**src/rtl/loop_sched_pkg.sv**
```systemverilog
// Shared types and constants for the loop scheduler and its arbiter.
package loop_sched_pkg;

    // Number of requesters sharing the loop datapath.
    localparam int NUM_REQ = 2;

    // Default datapath width of the loop index, accumulator and bounds.
    localparam int W_DEF = 10;

    // Scheduler control states.
    typedef enum logic [1:0] {
        IDLE = 2'd0,
        RUN  = 2'd1,
        DONE = 2'd2
    } state_t;

endpackage : loop_sched_pkg

```
**src/rtl/loop_sched_rr_arb2.sv**
```systemverilog
// Two-way round-robin arbiter. The grant is combinational from the live
// requests; the priority pointer moves away from the last owner whenever
// the update strobe fires (once per completed loop).
module rr_arb2
    import loop_sched_pkg::*;
(
    input  logic               clk,
    input  logic               rst,
    input  logic [NUM_REQ-1:0] req,
    input  logic               upd,
    input  logic               last,
    output logic [NUM_REQ-1:0] grant
);

    // Index of the requester that wins a tie; 0 out of reset.
    logic ptr;

    // Move priority to the requester that was not served last.
    // NOTE: sequential state uses non-blocking assignments so every flop
    // samples pre-edge values regardless of block evaluation order.
    always_ff @(posedge clk or negedge rst) begin
        if (!rst) begin
            ptr <= 1'b0;
        end else if (upd) begin
            ptr <= ~last;
        end
    end

    // One-hot grant: a lone requester always wins, a tie goes to ptr.
    // NOTE: the default assignment first guarantees no latch is inferred.
    always_comb begin
        grant = '0;
        case (req)
            2'b01:   grant = 2'b01;
            2'b10:   grant = 2'b10;
            2'b11:   grant = ptr ? 2'b10 : 2'b01;
            default: grant = '0;
        endcase
    end

endmodule : rr_arb2

```
**src/rtl/loop_sched.sv**
```systemverilog
// Shares one counting loop (index i, accumulator sn) between two
// requesters. IDLE arbitrates, RUN counts up to the latched bound while
// selector is high, DONE pulses completion to the owner.
// Optional macro LOOP_SCHED_CHECK_EN compiles in an invariant monitor that
// drives the sticky err flag; without it err is tied low.
module loop_sched
    import loop_sched_pkg::*;
#(
    parameter int W = W_DEF
) (
    input  logic               clk,
    input  logic               rst,
    input  logic [NUM_REQ-1:0] req,
    input  logic [W-1:0]       n0,
    input  logic [W-1:0]       n1,
    input  logic               selector,
    output logic [NUM_REQ-1:0] ack,
    output logic               busy,
    output logic               owner,
    output logic [W-1:0]       i,
    output logic [W-1:0]       sn,
    output logic [NUM_REQ-1:0] done,
    output logic               err
);

    state_t             state;
    logic [W-1:0]       bound;
    logic [NUM_REQ-1:0] grant;

    rr_arb2 u_arb (
        .clk   (clk),
        .rst   (rst),
        .req   (req),
        .upd   (state == DONE),
        .last  (owner),
        .grant (grant)
    );

    // Control FSM with registered pulses, bound latch and loop counters.
    always_ff @(posedge clk or negedge rst) begin
        if (!rst) begin
            state <= IDLE;
            ack   <= '0;
            done  <= '0;
            busy  <= 1'b0;
            owner <= 1'b0;
            bound <= '0;
            i     <= '0;
            sn    <= '0;
        end else begin
            ack  <= '0;
            done <= '0;
            case (state)
                IDLE: begin
                    if (|grant) begin
                        owner <= grant[1];
                        bound <= grant[1] ? n1 : n0;
                        i     <= '0;
                        sn    <= '0;
                        ack   <= grant;
                        busy  <= 1'b1;
                        state <= RUN;
                    end
                end
                RUN: begin
                    // Stopping at the bound keeps i and sn from wrapping.
                    if (i == bound) begin
                        done  <= owner ? 2'b10 : 2'b01;
                        state <= DONE;
                    end else if (selector) begin
                        i  <= i + W'(1);
                        sn <= sn + W'(1);
                    end
                end
                DONE: begin
                    busy  <= 1'b0;
                    state <= IDLE;
                end
                default: begin
                    busy  <= 1'b0;
                    state <= IDLE;
                end
            endcase
        end
    end

`ifdef LOOP_SCHED_CHECK_EN
    // Sticky flag for a loop that lost lock-step or overran its bound.
    always_ff @(posedge clk or negedge rst) begin
        if (!rst) begin
            err <= 1'b0;
        end else if (state == RUN && (sn != i || i > bound)) begin
            err <= 1'b1;
        end
    end
`else
    assign err = 1'b0;
`endif

endmodule : loop_sched
```
**config.mk**
```make
export PLATFORM = asap7
export DESIGN_NAME = loop_sched
export DESIGN_NICKNAME = d
export VERILOG_FILES = /design/src/rtl/loop_sched_pkg.sv /design/src/rtl/loop_sched_rr_arb2.sv /design/src/rtl/loop_sched.sv
export SDC_FILE = /design/constraint.sdc
export NUM_CORES = 1
export LEC_CHECK = 0
export ABC_AREA = 1
export BUFFER_PORTS_ARGS = -buffer_cell BUFx2_ASAP7_75t_R
export CAP_MARGIN = 40
export CORE_MARGIN = 0.5
export CORE_UTILIZATION = 30
export CORNER = WC
export DETAILED_ROUTE_END_ITERATION = 12
export HOLD_SLACK_MARGIN = 2.0
export PLACE_DENSITY_LB_ADDON = 0.15
export SYNTH_ARGS = -nofsm -noshare
export SYNTH_HDL_FRONTEND = slang
export SYNTH_SLANG_ARGS = --single-unit
```
**constraint.sdc**
```tcl
# times in ps, capacitances in fF
create_clock -name clk -period 510 [get_ports clk]
set_clock_uncertainty 20 [all_clocks]
set_input_delay 102 -clock clk [delete_from_list [all_inputs] [get_ports clk]]
set_output_delay 102 -clock clk [all_outputs]
set_load 2 [all_outputs]
```
======== Word level (Yosys, flattened, before mapping) ========
Cells that the tools add are included.
word-level totals
  RAM bits ................................ 0
  register bits after elaboration ......... 39
  ROM bits ................................ 0
  latch bits .............................. 0
  bits of input ports ..................... 25
  memories kept ........................... 0
  output and inout bits ................... 27
  word-level logic and storage cells ...... 50
operators by class
  $lt $le $gt $ge ......................... 0
  mux-type cells .......................... 20
  add/subtract/negate cells ............... 2
  shifts and indexed selects .............. 0
  $mul .................................... 0
  reduce and logical (&&, ||, !) cells .... 7
  bitwise operators ....................... 2
  equal/unequal tests ..................... 10
  divide/modulo/power cells ............... 0
operator list
  kind                   count
  $mux 10                6
  $pmux 10 s2            2
  $add 10x1->10 const B  2
  $mux 2                 8
  $eq 10x10->1           1
  $ne 2x2->1 const B     4
  $eq 2x2->1 const B     3
  $pmux 2 s3             1
  $reduce_and 2->1       3
  $eq 2x1->1 const B     2
  $pmux 2 s2             1
  $reduce_and 4->1       1
  $logic_not 2->1        1
  $not 1->1              2
  $pmux 1 s2             1
  $reduce_bool 2->1      1
  $reduce_or 2->1        1
  $mux 1                 1

======== Longest topological paths before layout ========
Gate-level depths: netlist (run 1).
  word-level depth ........................ 5
  gate-level depth with buffers ........... 9
  gate-level depth less buffers ........... 8

======== Hierarchy ========
A second synthesis (run 1) with hierarchy kept.
second synthesis, totals
  cell total of the unflattened synthesis .. 313
  area, all modules ....................... 43.128 µm²
by module, submodules not included
  module      times used  cells each  seq. area each (µm²)  area each (µm²)
  loop_sched  1           301         14.405                41.830
  rr_arb2     1           12          0.379                 1.298

======== Worst setup path before layout (run 1) ========
OpenSTA, ideal clock, no wires.
  path kind ............................... register to register
  start ................................... register i[7]
  end ..................................... register i[5]
  library setup time ...................... 35.3 ps
  data required time ...................... 454.7 ps
  period minus slack after synthesis ...... 416.5 ps
  data arrival time ....................... 361.2 ps
  setup slack ............................. 93.5 ps
  cell stages (with the launch flop) ...... 8
  path through ............................ DFFASRHQNx1 -> XNOR2x2 -> NAND3x1 -> NOR3x1 -> AOI21x1 -> BUFx12f -> NAND2x2 -> NAND2x2
on the way
  word-level cells in the longest chain between the ends .. 3
ends and longest elaborated chain
  item                               line              RTL
  start: declaration                 loop_sched.sv:20  output logic [W-1:0] i,
  start signal: assignment           loop_sched.sv:71  i <= i + W'(1);
  $eq 10x10->1                       loop_sched.sv:67  if (i == bound) begin
  $ne 2x2->1 (no source line)        --
  $reduce_and 4->1 (no source line)  --
No other way between the ends.
A chain may end at the register's enable or synchronous reset.

======== Worst setup path in the final report (run 1) ========
  start ................................... register i[0]
  end ..................................... register i[7]
on the way
  word-level cells in the longest chain between the ends .. 4
  elaborated cells between the ends (all ways) .. 7
ends and longest elaborated chain
  item           line              RTL
  $add 10x1->10  loop_sched.sv:71
  $mux 10        loop_sched.sv:70  end else if (selector) begin
  $mux 10        loop_sched.sv:67
  $pmux 10 s2    loop_sched.sv:53  case (state)
Several ways; a longest one is shown, not always the timed one. The select of a mux whose other input is x is not followed.

==> results summary, run 1 <==
The run finished with clean final reports. The final count of hold timing violations came out at 0. The most critical setup path has its startpoint at i[0]$_DFFE_PN0P_. The I/O pin total came out at 52.

The final-report max-slew violation count came out at 0. The reg-to-reg setup timing slack is 45 ps. The placeable core region is 143 um2. Following the worst setup path forward leads to its endpoint at i[7]$_DFFE_PN0P_.

TritonCTS built the clock tree. The total leakage power is 511 nW. The synthesized cell area is 44.1 um2. The number of optimization iterations in the first detailed-route pass came out at 4.

The warning count from the yosys run is 1. The cell area after placement came out at 50.4 um2. The startpoint identified for the worst register-to-register timing path is i[0]$_DFFE_PN0P_. The tree is rooted in a BUFx4. The number of max-cap violations came out at 0.

The number of setup buffers added after CTS is 0. The ratio of total power to cell area came out at 7350 nW/um2. The simple-gate area share of the yosys netlist came out at 37.0%. The setup path with the least slack is of type reg -> reg. The remaining number of nets flagged by the antenna check after routing is 0.

The fraction of layout instances using a drive strength above 1 came out at 39.1%. Dividing the detail-routed wire length by the instance count gives 1.55 um. The post-cts gate resize count is 0. The floorplan step defined a die boundary enclosing 172 um2. The period utilization is 91.2%. The number of flip-flops and latches in the synthesized netlist is 39. Detailed routing placed a total of 37 um of wire on M4. Global routing finished with a remaining overflow of 0. The adder and majority cell fraction of the synthesized area came out at 0%.

The data required time at the worst endpoint is 547 ps. The clock transition at the registers of the reported paths came out at 38 ps. The number of distinct standard cells referenced by the synthesized netlist came out at 28.

Global routing used 11.1% of the available M3 tracks. Including well taps, the total number of placed cells is 476. Counting stages on the worst path, the most repeated cell is NAND2x2.

The later pin in the worst-skew pair is clocked with a latency of 84 ps. STA classifies the critical path endpoint as a register. The post-layout net count is 420. The accumulated negative setup slack came out at 0 ps. The chip width came out at 13.1 um.

Setup repair after global routing left no endpoint under its margin. The number of CTS-inserted buffers came out at 5. The antenna diode count is 0. The overall power is 0.377 mW. The global-route M4 utilization came out at 1.93%. The number of instances in the synthesized netlist is 307. The cell count of the worst reg-to-reg path is 8.

The pin slew with the least headroom to its limit came out at 170 ps. The routed wire length on M3 came out at 363 um. The worst-path maximum fanout came out at 8. The via count of the first global-routing pass came out at 2664. The cell row count came out at 44. The post-layout instance count excluding filler cells came out at 484.

The worst relative slew slack is 46.8%. The worst setup path is launched from a register. The y dimension of the die came out at 13.1 um. The number of sinks on the clock net came out at 39. By area, the combinational part of the netlist is dominated by simple AND/OR/NAND/NOR gates. Setup violations remaining at the end of the flow were counted as 0. The slowest stage of the critical path belongs to the cell DFFASRHQNx1. The maximum level of the CTS H-tree came out at 2. After detailed routing, the number of vias per cell comes to 5.43. The largest incremental delay on the critical path came out at 138 ps. The final critical-path required period is 465 ps.

The endpoint of the most critical register-to-register path is i[7]$_DFFE_PN0P_. The worst-case vdd ir drop is 0.00179 V. The final weighted congestion in routability-driven placement came out at 0.507.

The xor-xnor portion of the synthesized cell area came out at 8.29%. Buffers inserted to repair hold after CTS numbered 0. Wires add up to 749 um. The final standard cell area without fillers is 51.3 um2. The endpoint arrival time on the critical path came out at 502 ps. The M2 demand-to-capacity share in global routing came out at 13.3%.

The mean post-synth cell area is 0.144 um2. The routed length on M2 is 323 um. The quantity of I/O buffers inserted on ports came out at 50. The detailed placement HPWL is 592 um. The maximum clock rate is 2150 MHz. The filler cells instantiated in the layout total 738. After global routing, the most crowded layer is M2. The total vias in the final route came out at 2628.

The synthesized netlist devotes 10.5% of its cell area to compound gates. The class of the worst hold path is in -> async. The largest net degree at the start of global routing is 25. In this run the deepest clock path goes through 2 buffers. The total DRC errors in the routed layout is 0. The register area share after synthesis is 33.5%.

The first global-routing pass estimated 1270 um of wire. The total routing usage reported by global routing came out at 5.85%. The area added between synthesis and finish is 16.3%. The initial utilization of the core area, before any placement, comes to 30.9%. Traced cell by cell, the critical path runs through XOR2x1 -> NOR2x1 -> NAND2x1 -> NOR3x1 -> AOI21x1 -> BUFx3 -> NAND2x2 -> NAND2x2. The DRC marker count from the first detailed-route iteration came out at 36.
## sequential cells by signal, summed over array words and instances (netlist names)
| register | count |
|---|---|
| sn | 10 |
| owner | 1 |
| done | 2 |
| bound | 10 |
| i | 10 |
| busy | 1 |
| u_arb.ptr | 1 |
| ack | 2 |
| state | 2 |
## per-stage QoR
step	setup slack, ps	utilization (%)	hold WS, ps
3_5_place_dp	46.5	35.3	75.2
2_1_floorplan	93.5	-	53.8
4_1_cts	41.4	35.9	16.5
3_3_place_gp	49.3	35.3	75.1
5_1_grt	18.2	35.9	17.4
6_report	44.8	35.9	17.3
## cell usage in the layout (no fill, tap or decap), types with 6 or more instances in the layout
cell	instances
NAND2x1	19
XNOR2x1	6
OAI22x1	10
XOR2x2	9
DFFASRHQNx1	39
INVx1	42
AOI21x1	6
NAND3x1	7
AO21x1	17
BUFx2	55
NAND2x2	60
NOR2x1	26
INVx2	6
TIEHIx1	39
AND3x1	15
## power breakdown
| group | internal, mW | switching [mW] | leakage [nW] |
|---|---|---|---|
| sequential | 0.0866 | 0.0302 | 82.2 |
| combinational | 0.0961 | 0.116 | 414 |
| clock | 0.0220 | 0.0262 | 15.3 |
## critical path, delay by kind of cell, from the launching register on
family,cells,cell delay (ps)
XOR/XNOR,1,52
buffers and inverters,1,65
AND/OR/NAND/NOR,5,127
AO/OA/AOI/OAI,1,28
flip-flops,1,138
## worst min-delay path by stage
stage,to,slack (ps),cells past startpoint
after floorplan,ack[0]$_DFF_PN0_,54,0
after global placement,done[0]$_DFF_PN0_,75,1
after detailed placement,done[0]$_DFF_PN0_,75,1
after CTS,sn[5]$_DFFE_PN0P_,17,1
after global routing,sn[5]$_DFFE_PN0P_,17,1
final,sn[5]$_DFFE_PN0P_,17,1
## synthesized netlist by cell type
| master | instances | share of area [%] |
|---|---|---|
| XOR2x2 | 9 | 3.3 |
| TIEHIx1 | 1 | 0.099 |
| BUFx12f | 4 | 2.4 |
| INVx2 | 6 | 0.79 |
| NAND2x2 | 60 | 20 |
| NOR3x1 | 4 | 1.5 |
| NAND3x1 | 7 | 2.5 |
| OAI21x1 | 4 | 1.1 |
| OA21x2 | 3 | 0.69 |
| BUFx6f | 6 | 2.0 |
| OAI22x1 | 10 | 3.3 |
| NOR2x2 | 1 | 0.33 |
| AOI21x1 | 6 | 1.6 |
| XOR2x1 | 3 | 1.2 |
| OA211x2 | 1 | 0.26 |
| AO21x1 | 17 | 3.4 |
| XNOR2x2 | 4 | 1.5 |
| BUFx2 | 7 | 1.2 |
| AO21x2 | 1 | 0.23 |
| NOR2x1 | 26 | 5.2 |
| AND2x2 | 2 | 0.40 |
| INVx1 | 42 | 4.2 |
| XNOR2x1 | 6 | 2.4 |
| DFFASRHQNx1 | 39 | 33 |
| TIELOx1 | 1 | 0.099 |
| AND3x1 | 15 | 3.0 |
| NAND2x1 | 19 | 3.8 |
| OR3x1 | 3 | 0.59 |
## metal layers
| layer | share of wire [%] | vias to the layer above |
|---|---|---|
| M7 | 0 | - |
| M5 | 3.5 | 0 |
| M1 | - | 1057 |
| M3 | 48 | 97 |
| M2 | 43 | 1443 |
| M6 | 0 | 0 |
| M4 | 4.9 | 31 |
## cell families after synthesis
group / Yosys count
flops: 39
other cells: 2
simple gates: 137
compound gates: 42
buf+inv: 65
xor+xnor: 22
## final cells by class
cell class                      count  area (um2)  area share [%]
Clock buffer                        6       0.714            1.39
Clock inverter                      2       0.175           0.341
Inverter                           48        2.19            4.26
Multi-Input combinational cell    201        24.6            48.0
Sequential cell                    39        14.8            28.8
Tap cell                           88        2.57            5.00
Tie cell                           40        1.75            3.41
Timing Repair Buffer               60        4.51            8.78
(Power assumes the default switching activity.)
==> inputs of run 2 (changes only) <==
--- a/config.mk
+++ b/config.mk
@@ -8,6 +8,7 @@
 export ABC_AREA = 1
 export BUFFER_PORTS_ARGS = -buffer_cell BUFx2_ASAP7_75t_R
 export CAP_MARGIN = 40
+export CORE_ASPECT_RATIO = 1.25
 export CORE_MARGIN = 0.5
 export CORE_UTILIZATION = 30
 export CORNER = WC
==> run 2 against run 1 <==
Net effect: clock power shrank 1%; setup slack got worse by 25 ps; critical path depth stayed put; cell count rose by 2.5%; sequential share of layout area fell by 0.20 points; first-iteration DRC count down 44%; power about the same; sequential power barely moved.
==> results summary, run 2 (same netlist as run 1, synthesis figures left out) <==
The reg-to-reg setup timing slack was 20 ps (-25 ps). The clock transition at the registers of the reported paths came out at 37 ps (-2 ps). The total vias in the final route is 2643 (+0.57%). The number of setup violations in the final report came out at 0 (unchanged).

The DRC marker count from the first detailed-route iteration came out at 20 (-44%). The cell row count is 50 (+14%). The worst-path maximum fanout is 20 (+12). The most frequent standard cell in the layout excluding fill and tap cells is NAND2x2. The worst setup path is launched from a register.

The starting density of the core is 30.3% (-0.58 points). The startpoint of the lowest-slack register-to-register path is state[1]$_DFFE_PN0P_. Setup repair after global routing left no endpoint under its margin.

The number of optimization iterations in the first detailed-route pass is 2 (-2). The number of setup buffers added after CTS was 0 (unchanged). The final critical-path required period came out at 490 ps (+25.0 ps).

The cell count of the worst reg-to-reg path is 8 (unchanged). The final count of hold timing violations is 0 (unchanged). The detailed-route wire length came out at 783 um (+4.5%). The total placed cells including tap cells came out at 488 (+2.5%).

Leaving out fill and tap cells, the most frequent cells in the layout are NAND2x2, BUFx2, INVx1, DFFASRHQNx1, TIEHIx1. The chip width came out at 11.8 um (-9.8%). In the final layout, the registers with the most flip-flops are bound x10, i x10, sn x10. The cell area after placement came out at 50.8 um2 (+0.72%). The final-report max-slew violation count came out at 0 (unchanged). The largest incremental delay on the critical path came out at 117 ps (-21 ps). The remaining number of nets flagged by the antenna check after routing was 0 (unchanged).

The quantity of I/O buffers inserted on ports is 50 (unchanged). The number of buffers added to fix hold violations after cts came out at 0 (unchanged). The number of max-cap violations was 0 (unchanged). The number of sinks on the clock net is 39 (unchanged). In this run the worst hold path is classified as in -> async.

Walking the worst path, the cells encountered are INVx1 -> NOR2x2 -> AO21x2 -> INVx1 -> AOI21x1 -> BUFx6f -> NAND2x2 -> NAND2x2. TritonCTS built the clock tree. The data required time at the worst endpoint came out at 545 ps (about the same).

The y dimension of the die came out at 14.6 um (+11%). The post-layout instance count excluding filler cells is 496 (+2.5%). The endpoint arrival time on the critical path came out at 525 ps (+24 ps). The worst setup path is of the reg -> reg kind. The final hold slack is 3.07 ps (-14.2 ps).

CTS placed an instance of BUFx4 at the clock tree root. The maximum level of the CTS H-tree came out at 2 (unchanged). The final weighted congestion in routability-driven placement is 0.514 (+1.3%). The area of the die is 173 um2 (about the same). The via density per instance came out at 5.33 (-1.9%). The I/O pin total is 52 (unchanged).

The total routing usage reported by global routing is 5.96% (+0.10 points). The placeable core region came out at 146 um2 (+1.9%). The fill cell total of the finished layout is 766 (+3.8%). The ratio of total power to cell area came out at 7290 nW/um2 (-0.76%). The number of buffers on the longest clock path came to 2 (unchanged).

The via count of the first global-routing pass came to 2651 (-0.49%). The final standard cell area without fillers came out at 51.7 um2 (+0.68%). The clock insertion delay at the later pin of the skew report is 83 ps (-2 ps). The fraction of layout instances using a drive strength above 1 came to 39.1% (unchanged). The area added between synthesis and finish is 17.1%. The core utilization of the finished layout is 35.4% (-0.43 points). The period utilization was 96.1% (+4.9 points). The maximum clock rate is 2040 MHz (-5.1%).

The cell with the largest stage delay on the worst path is DFFASRHQNx1. The detailed placement HPWL came out at 615 um (+3.8%). The antenna diode count is 0 (unchanged). The worst relative slew slack came out at 56.7% (+9.9 points). The sum of overflow across all layers after global routing came out at 0 (unchanged). The pin slew with the least headroom to its limit came to 139 ps (-31.6 ps). The first-pass GRT wire length came out at 1280 um (+0.39%). The post-layout net count came out at 420 (unchanged).

The number of CTS-inserted buffers is 5 (unchanged). STA classifies the critical path endpoint as a register. The post-cts gate resize count came to 0 (unchanged). The flow ran to the end, and the final reports show no timing, DRC or antenna violations. The largest net degree at the start of global routing is 28 (+12%). The total DRC errors in the routed layout is 0 (unchanged). In this run the critical register-to-register path is captured at i[6]$_DFFE_PN0P_.

The detail-routed net length per standard cell is 1.58 um (+2.0%). The total leakage power is 512 nW (about the same). The worst-case vdd ir drop is 0.00354 V (+98%). The accumulated negative setup slack is 0 ps (unchanged).
## run 2: cell count changes in the layout (fill, tap and decap cells not counted), sizes merged
cell	change
BUF	+1
INV	-1
## run 2: critical path, delay by kind of cell (launching register included)
kind	cells	cell delay, ps
flip-flops	1	117
AO/OA/AOI/OAI	2	76
AND/OR/NAND/NOR	3	102
buffers and inverters	3	130
## run 2: final cells by class
type | count | area, um2 | area share [%]
Clock buffer | 7 | 0.787 | 1.52
Clock inverter | 1 | 0.0875 | 0.169
Multi-Input combinational cell | 201 | 24.6 | 47.7
Timing Repair Buffer | 60 | 4.52 | 8.75
Tie cell | 40 | 1.75 | 3.39
Tap cell | 100 | 2.92 | 5.64
Inverter | 48 | 2.19 | 4.23
Sequential cell | 39 | 14.8 | 28.6
## run 2: power by group
| part | switching (mW) | internal (mW) | total (mW) |
|---|---|---|---|
| logic | 0.116 | 0.0955 | 0.212 |
| registers | 0.0305 | 0.0866 | 0.117 |
| clock network | 0.0250 | 0.0226 | 0.0476 |
## run 2: routing by layer
layer,wire length (um),GRT usage [%]
M7,0,0
M5,24,1.88
M2,293,12.5
M4,35,1.45
M3,430,12.9
M6,0,0
## run 2: worst max path at each step
stage                                  end  slack (ps)  depth (start not counted)            startpoint
after global routing      i[6]$_DFFE_PN0P_           8                          8  state[1]$_DFFE_PN0P_
after CTS                 i[6]$_DFFE_PN0P_          22                          8  state[1]$_DFFE_PN0P_
after global placement    i[6]$_DFFE_PN0P_          24                          7  state[1]$_DFFE_PN0P_
after detailed placement  i[6]$_DFFE_PN0P_          26                          7  state[1]$_DFFE_PN0P_
final                     i[6]$_DFFE_PN0P_          20                          8  state[1]$_DFFE_PN0P_
after floorplan           i[5]$_DFFE_PN0P_          94                          7      i[7]$_DFFE_PN0P_
## run 2: through the flow
step / setup WS [ps] / power (mW)
finish: 19.8 / 0.377
detailed placement: 25.5 / 0.334
floorplan: 93.5 / 0.317
CTS: 21.9 / 0.382
global route: 8.47 / 0.394
global placement: 24.3 / 0.333
==> inputs of run 3 (changes only) <==
--- a/config.mk
+++ b/config.mk
@@ -10,7 +10,7 @@
 export CAP_MARGIN = 40
 export CORE_ASPECT_RATIO = 1.25
 export CORE_MARGIN = 0.5
-export CORE_UTILIZATION = 30
+export CORE_UTILIZATION = 58
 export CORNER = WC
 export DETAILED_ROUTE_END_ITERATION = 12
 export HOLD_SLACK_MARGIN = 2.0
==> run 3 against run 2 <==
Net effect: critical path depth stayed put; die area is 45% lower; via count is 0.15% higher; global-route usage is 3.5 points higher; worst hold slack better by 21 ps; setup slack better by 20 ps; non-clock buffer count is 1 lower; register-to-register slack better by 20 ps; final area is 1.7% lower; combinational power hardly changed; clock power is 6.1% higher; critical endpoint is now i[7]$_DFFE_PN0P_.
==> results summary, run 3 (same netlist as run 1, synthesis figures left out) <==
The flow ran to the end, and the final reports show no timing, DRC or antenna violations. The number of buffers on the longest clock path is 2 (unchanged). In this run the clock root is driven by a BUFx2. The total DRC errors in the routed layout is 0 (unchanged). The post-layout net count was 419 (-0.24%). The first-pass GRT wire length came out at 1130 um (-12%). The sum of overflow across all layers after global routing came out at 0 (unchanged).

The slowest stage of the critical path belongs to the cell DFFASRHQNx1. The number of setup buffers added after CTS came out at 0 (unchanged). The total routing usage reported by global routing is 9.42% (+3.5 points).

The maximum level of the CTS H-tree came out at 2 (unchanged). The final weighted congestion in routability-driven placement is 0.532 (+3.5%). The number of max-cap violations came to 0 (unchanged).

The number of sinks on the clock net came out at 39 (unchanged). The maximum clock rate came out at 2130 MHz (+4.3%). The DRC marker count from the first detailed-route iteration came out at 57 (+190%).

The final critical-path required period is 470 ps (-20.4 ps). The quantity of I/O buffers inserted on ports came out at 50 (unchanged). The total vias in the final route is 2647 (+0.15%). The I/O pin total is 52 (unchanged). The data required time at the worst endpoint is 545 ps (about the same).

TritonCTS built the clock tree. The highest metal layer carrying signal wires in the routed design is M5. The total placed cells including tap cells is 457 (-6.4%).

The routed length on M2 came out at 211 um (-28%). The chip width came out at 8.80 um (-26%). The post-cts gate resize count is 0 (unchanged). The cell area after placement is 49.8 um2 (-1.9%). The clock insertion delay at the later pin of the skew report came out at 80 ps (-3 ps). The final critical-path setup slack is 40.2 ps (+20.4 ps). The number of buffers added to fix hold violations after cts is 0 (unchanged).

The detail-routed net length per standard cell is 1.41 um (-11%). The pin slew with the least headroom to its limit came out at 200 ps (+61.4 ps). The y dimension of the die is 10.8 um (-26%). Leaving out fill and tap cells, the most frequent cells in the layout are NAND2x2, BUFx2, INVx1, DFFASRHQNx1, TIEHIx1.

Setup repair after global routing left no endpoint under its margin. The final standard cell area without fillers came to 50.8 um2 (-1.7%). The period utilization is 92.1% (-4.0 points). The endpoint arrival time on the critical path is 504 ps (-21 ps). The final-report max-slew violation count came out at 0 (unchanged). The clock transition at the registers of the reported paths was 57 ps (+20 ps). The worst-path maximum fanout is 10 (-50%). The cell row count is 35 (-30%). The worst setup path is launched from a register.

The number of setup violations in the final report came to 0 (unchanged). In the final layout, the registers with the most flip-flops are bound x10, i x10, sn x10. The reg-to-reg setup timing slack came out at 40 ps (+20 ps). The number of CTS-inserted buffers is 5 (unchanged). The via count of the first global-routing pass came to 2649 (-0.075%). The area added between synthesis and finish is 15.1%. The sum of M4 wire segment lengths after detailed routing was 40 um (+14%).

The final count of hold timing violations came out at 0 (unchanged). The worst relative slew slack came to 37.5% (-19 points). The largest net degree at the start of global routing came to 30 (+7.1%). The number of optimization iterations in the first detailed-route pass is 4 (+2). The family with the most delay on the worst path is flip-flops.

The fill cell total of the finished layout is 407 (-47%). The accumulated negative setup slack is 0 ps (unchanged). The area of the die came out at 94.6 um2 (-45%). The starting density of the core came out at 60.5% (+30 points). The detailed placement HPWL came out at 528 um (-14%). The min-delay analysis places its worst path in the category in -> reg. The largest incremental delay on the critical path was 134 ps (+17 ps).

The pre-CTS setup slack is 45.3 ps (+19.7 ps). The antenna diode count came to 0 (unchanged). The detailed-route wire length is 656 um (-16%).

The worst setup path is captured at a register. In this design, the critical path's most frequently occurring cell is NAND2x2. The remaining number of nets flagged by the antenna check after routing is 0 (unchanged).

The routed wire length on M3 came out at 381 um (-11%). The number of buffer and inverter stages on the critical path came out at 1 (-2). The setup path with the least slack is of type reg -> reg. The post-layout instance count excluding filler cells was 465 (-6.3%).

The ratio of total power to cell area is 7460 nW/um2 (+2.2%). The total leakage power came to 512 nW (+0.13%). The placeable core region came out at 73.0 um2 (-50%).

The via density per instance was 5.69 (+6.8%). The fraction of layout instances using a drive strength above 1 came out at 39.0% (-0.15 points). The signal on the critical path passes through XOR2x2 -> NOR2x1 -> NAND2x1 -> NOR3x1 -> AOI21x1 -> BUFx3 -> NAND2x2 -> NAND2x2. The worst-case vdd ir drop came out at 0.00227 V (-36%). The final hold slack is 23.7 ps (+20.6 ps).
-- run 3: cell count changes in the layout (fill, tap and decap cells not counted) --
cell    before  now
BUFx2       57   60
BUFx10       1    3
INVx4        1    0
BUFx5        1    0
BUFx3        2    3
BUFx4        5    0
-- run 3: routing by layer --
metal,up-vias,global-route usage (%)
M7,-,0
M5,0,2.59
M2,1440,18.1
M3,117,22.4
M1,1055,-
M6,0,0
M4,35,2.10
-- run 3: report_power, final --
group / switching, mW / internal, mW
registers: 0.0300 / 0.0864
clock network: 0.0233 / 0.0272
logic: 0.116 / 0.0954
-- run 3: stage by stage --
stage	utilization (%)	power, mW
floorplan	-	0.317
global placement	68.3	0.329
detailed placement	68.3	0.331
CTS	69.6	0.381
global route	69.6	0.394
finish	69.6	0.379
-- run 3: cell type report --
cell class,count,area [um2],share of cell area [%]
tie cells,40,1.75,3.44
repair buffers,59,4.42,8.70
multi-input cells,201,24.6,48.5
clock buffers,8,0.977,1.92
well taps,70,2.04,4.02
flip-flops and latches,39,14.8,29.1
inverters,48,2.19,4.31
-- run 3: worst paths after layout --
kind                                      start                   end  cells after the start
max                            i[9]$_DFFE_PN0P_      i[7]$_DFFE_PN0P_                      8
min                                       n0[0]  bound[0]$_DFFE_PN0P_                      3
max reg2reg                    i[9]$_DFFE_PN0P_      i[7]$_DFFE_PN0P_                      8
min reg2reg                bound[6]$_DFFE_PN0P_  bound[6]$_DFFE_PN0P_                      1
max in group asynchronous                   rst     sn[3]$_DFFE_PN0P_                      2
min in group asynchronous                   rst      i[7]$_DFFE_PN0P_                      1
-- run 3: worst min-delay path: cells and delay by family --
kind            cells  cell delay (ps)
compound gates      1               13
buf+inv             1               24
simple gates        1               17
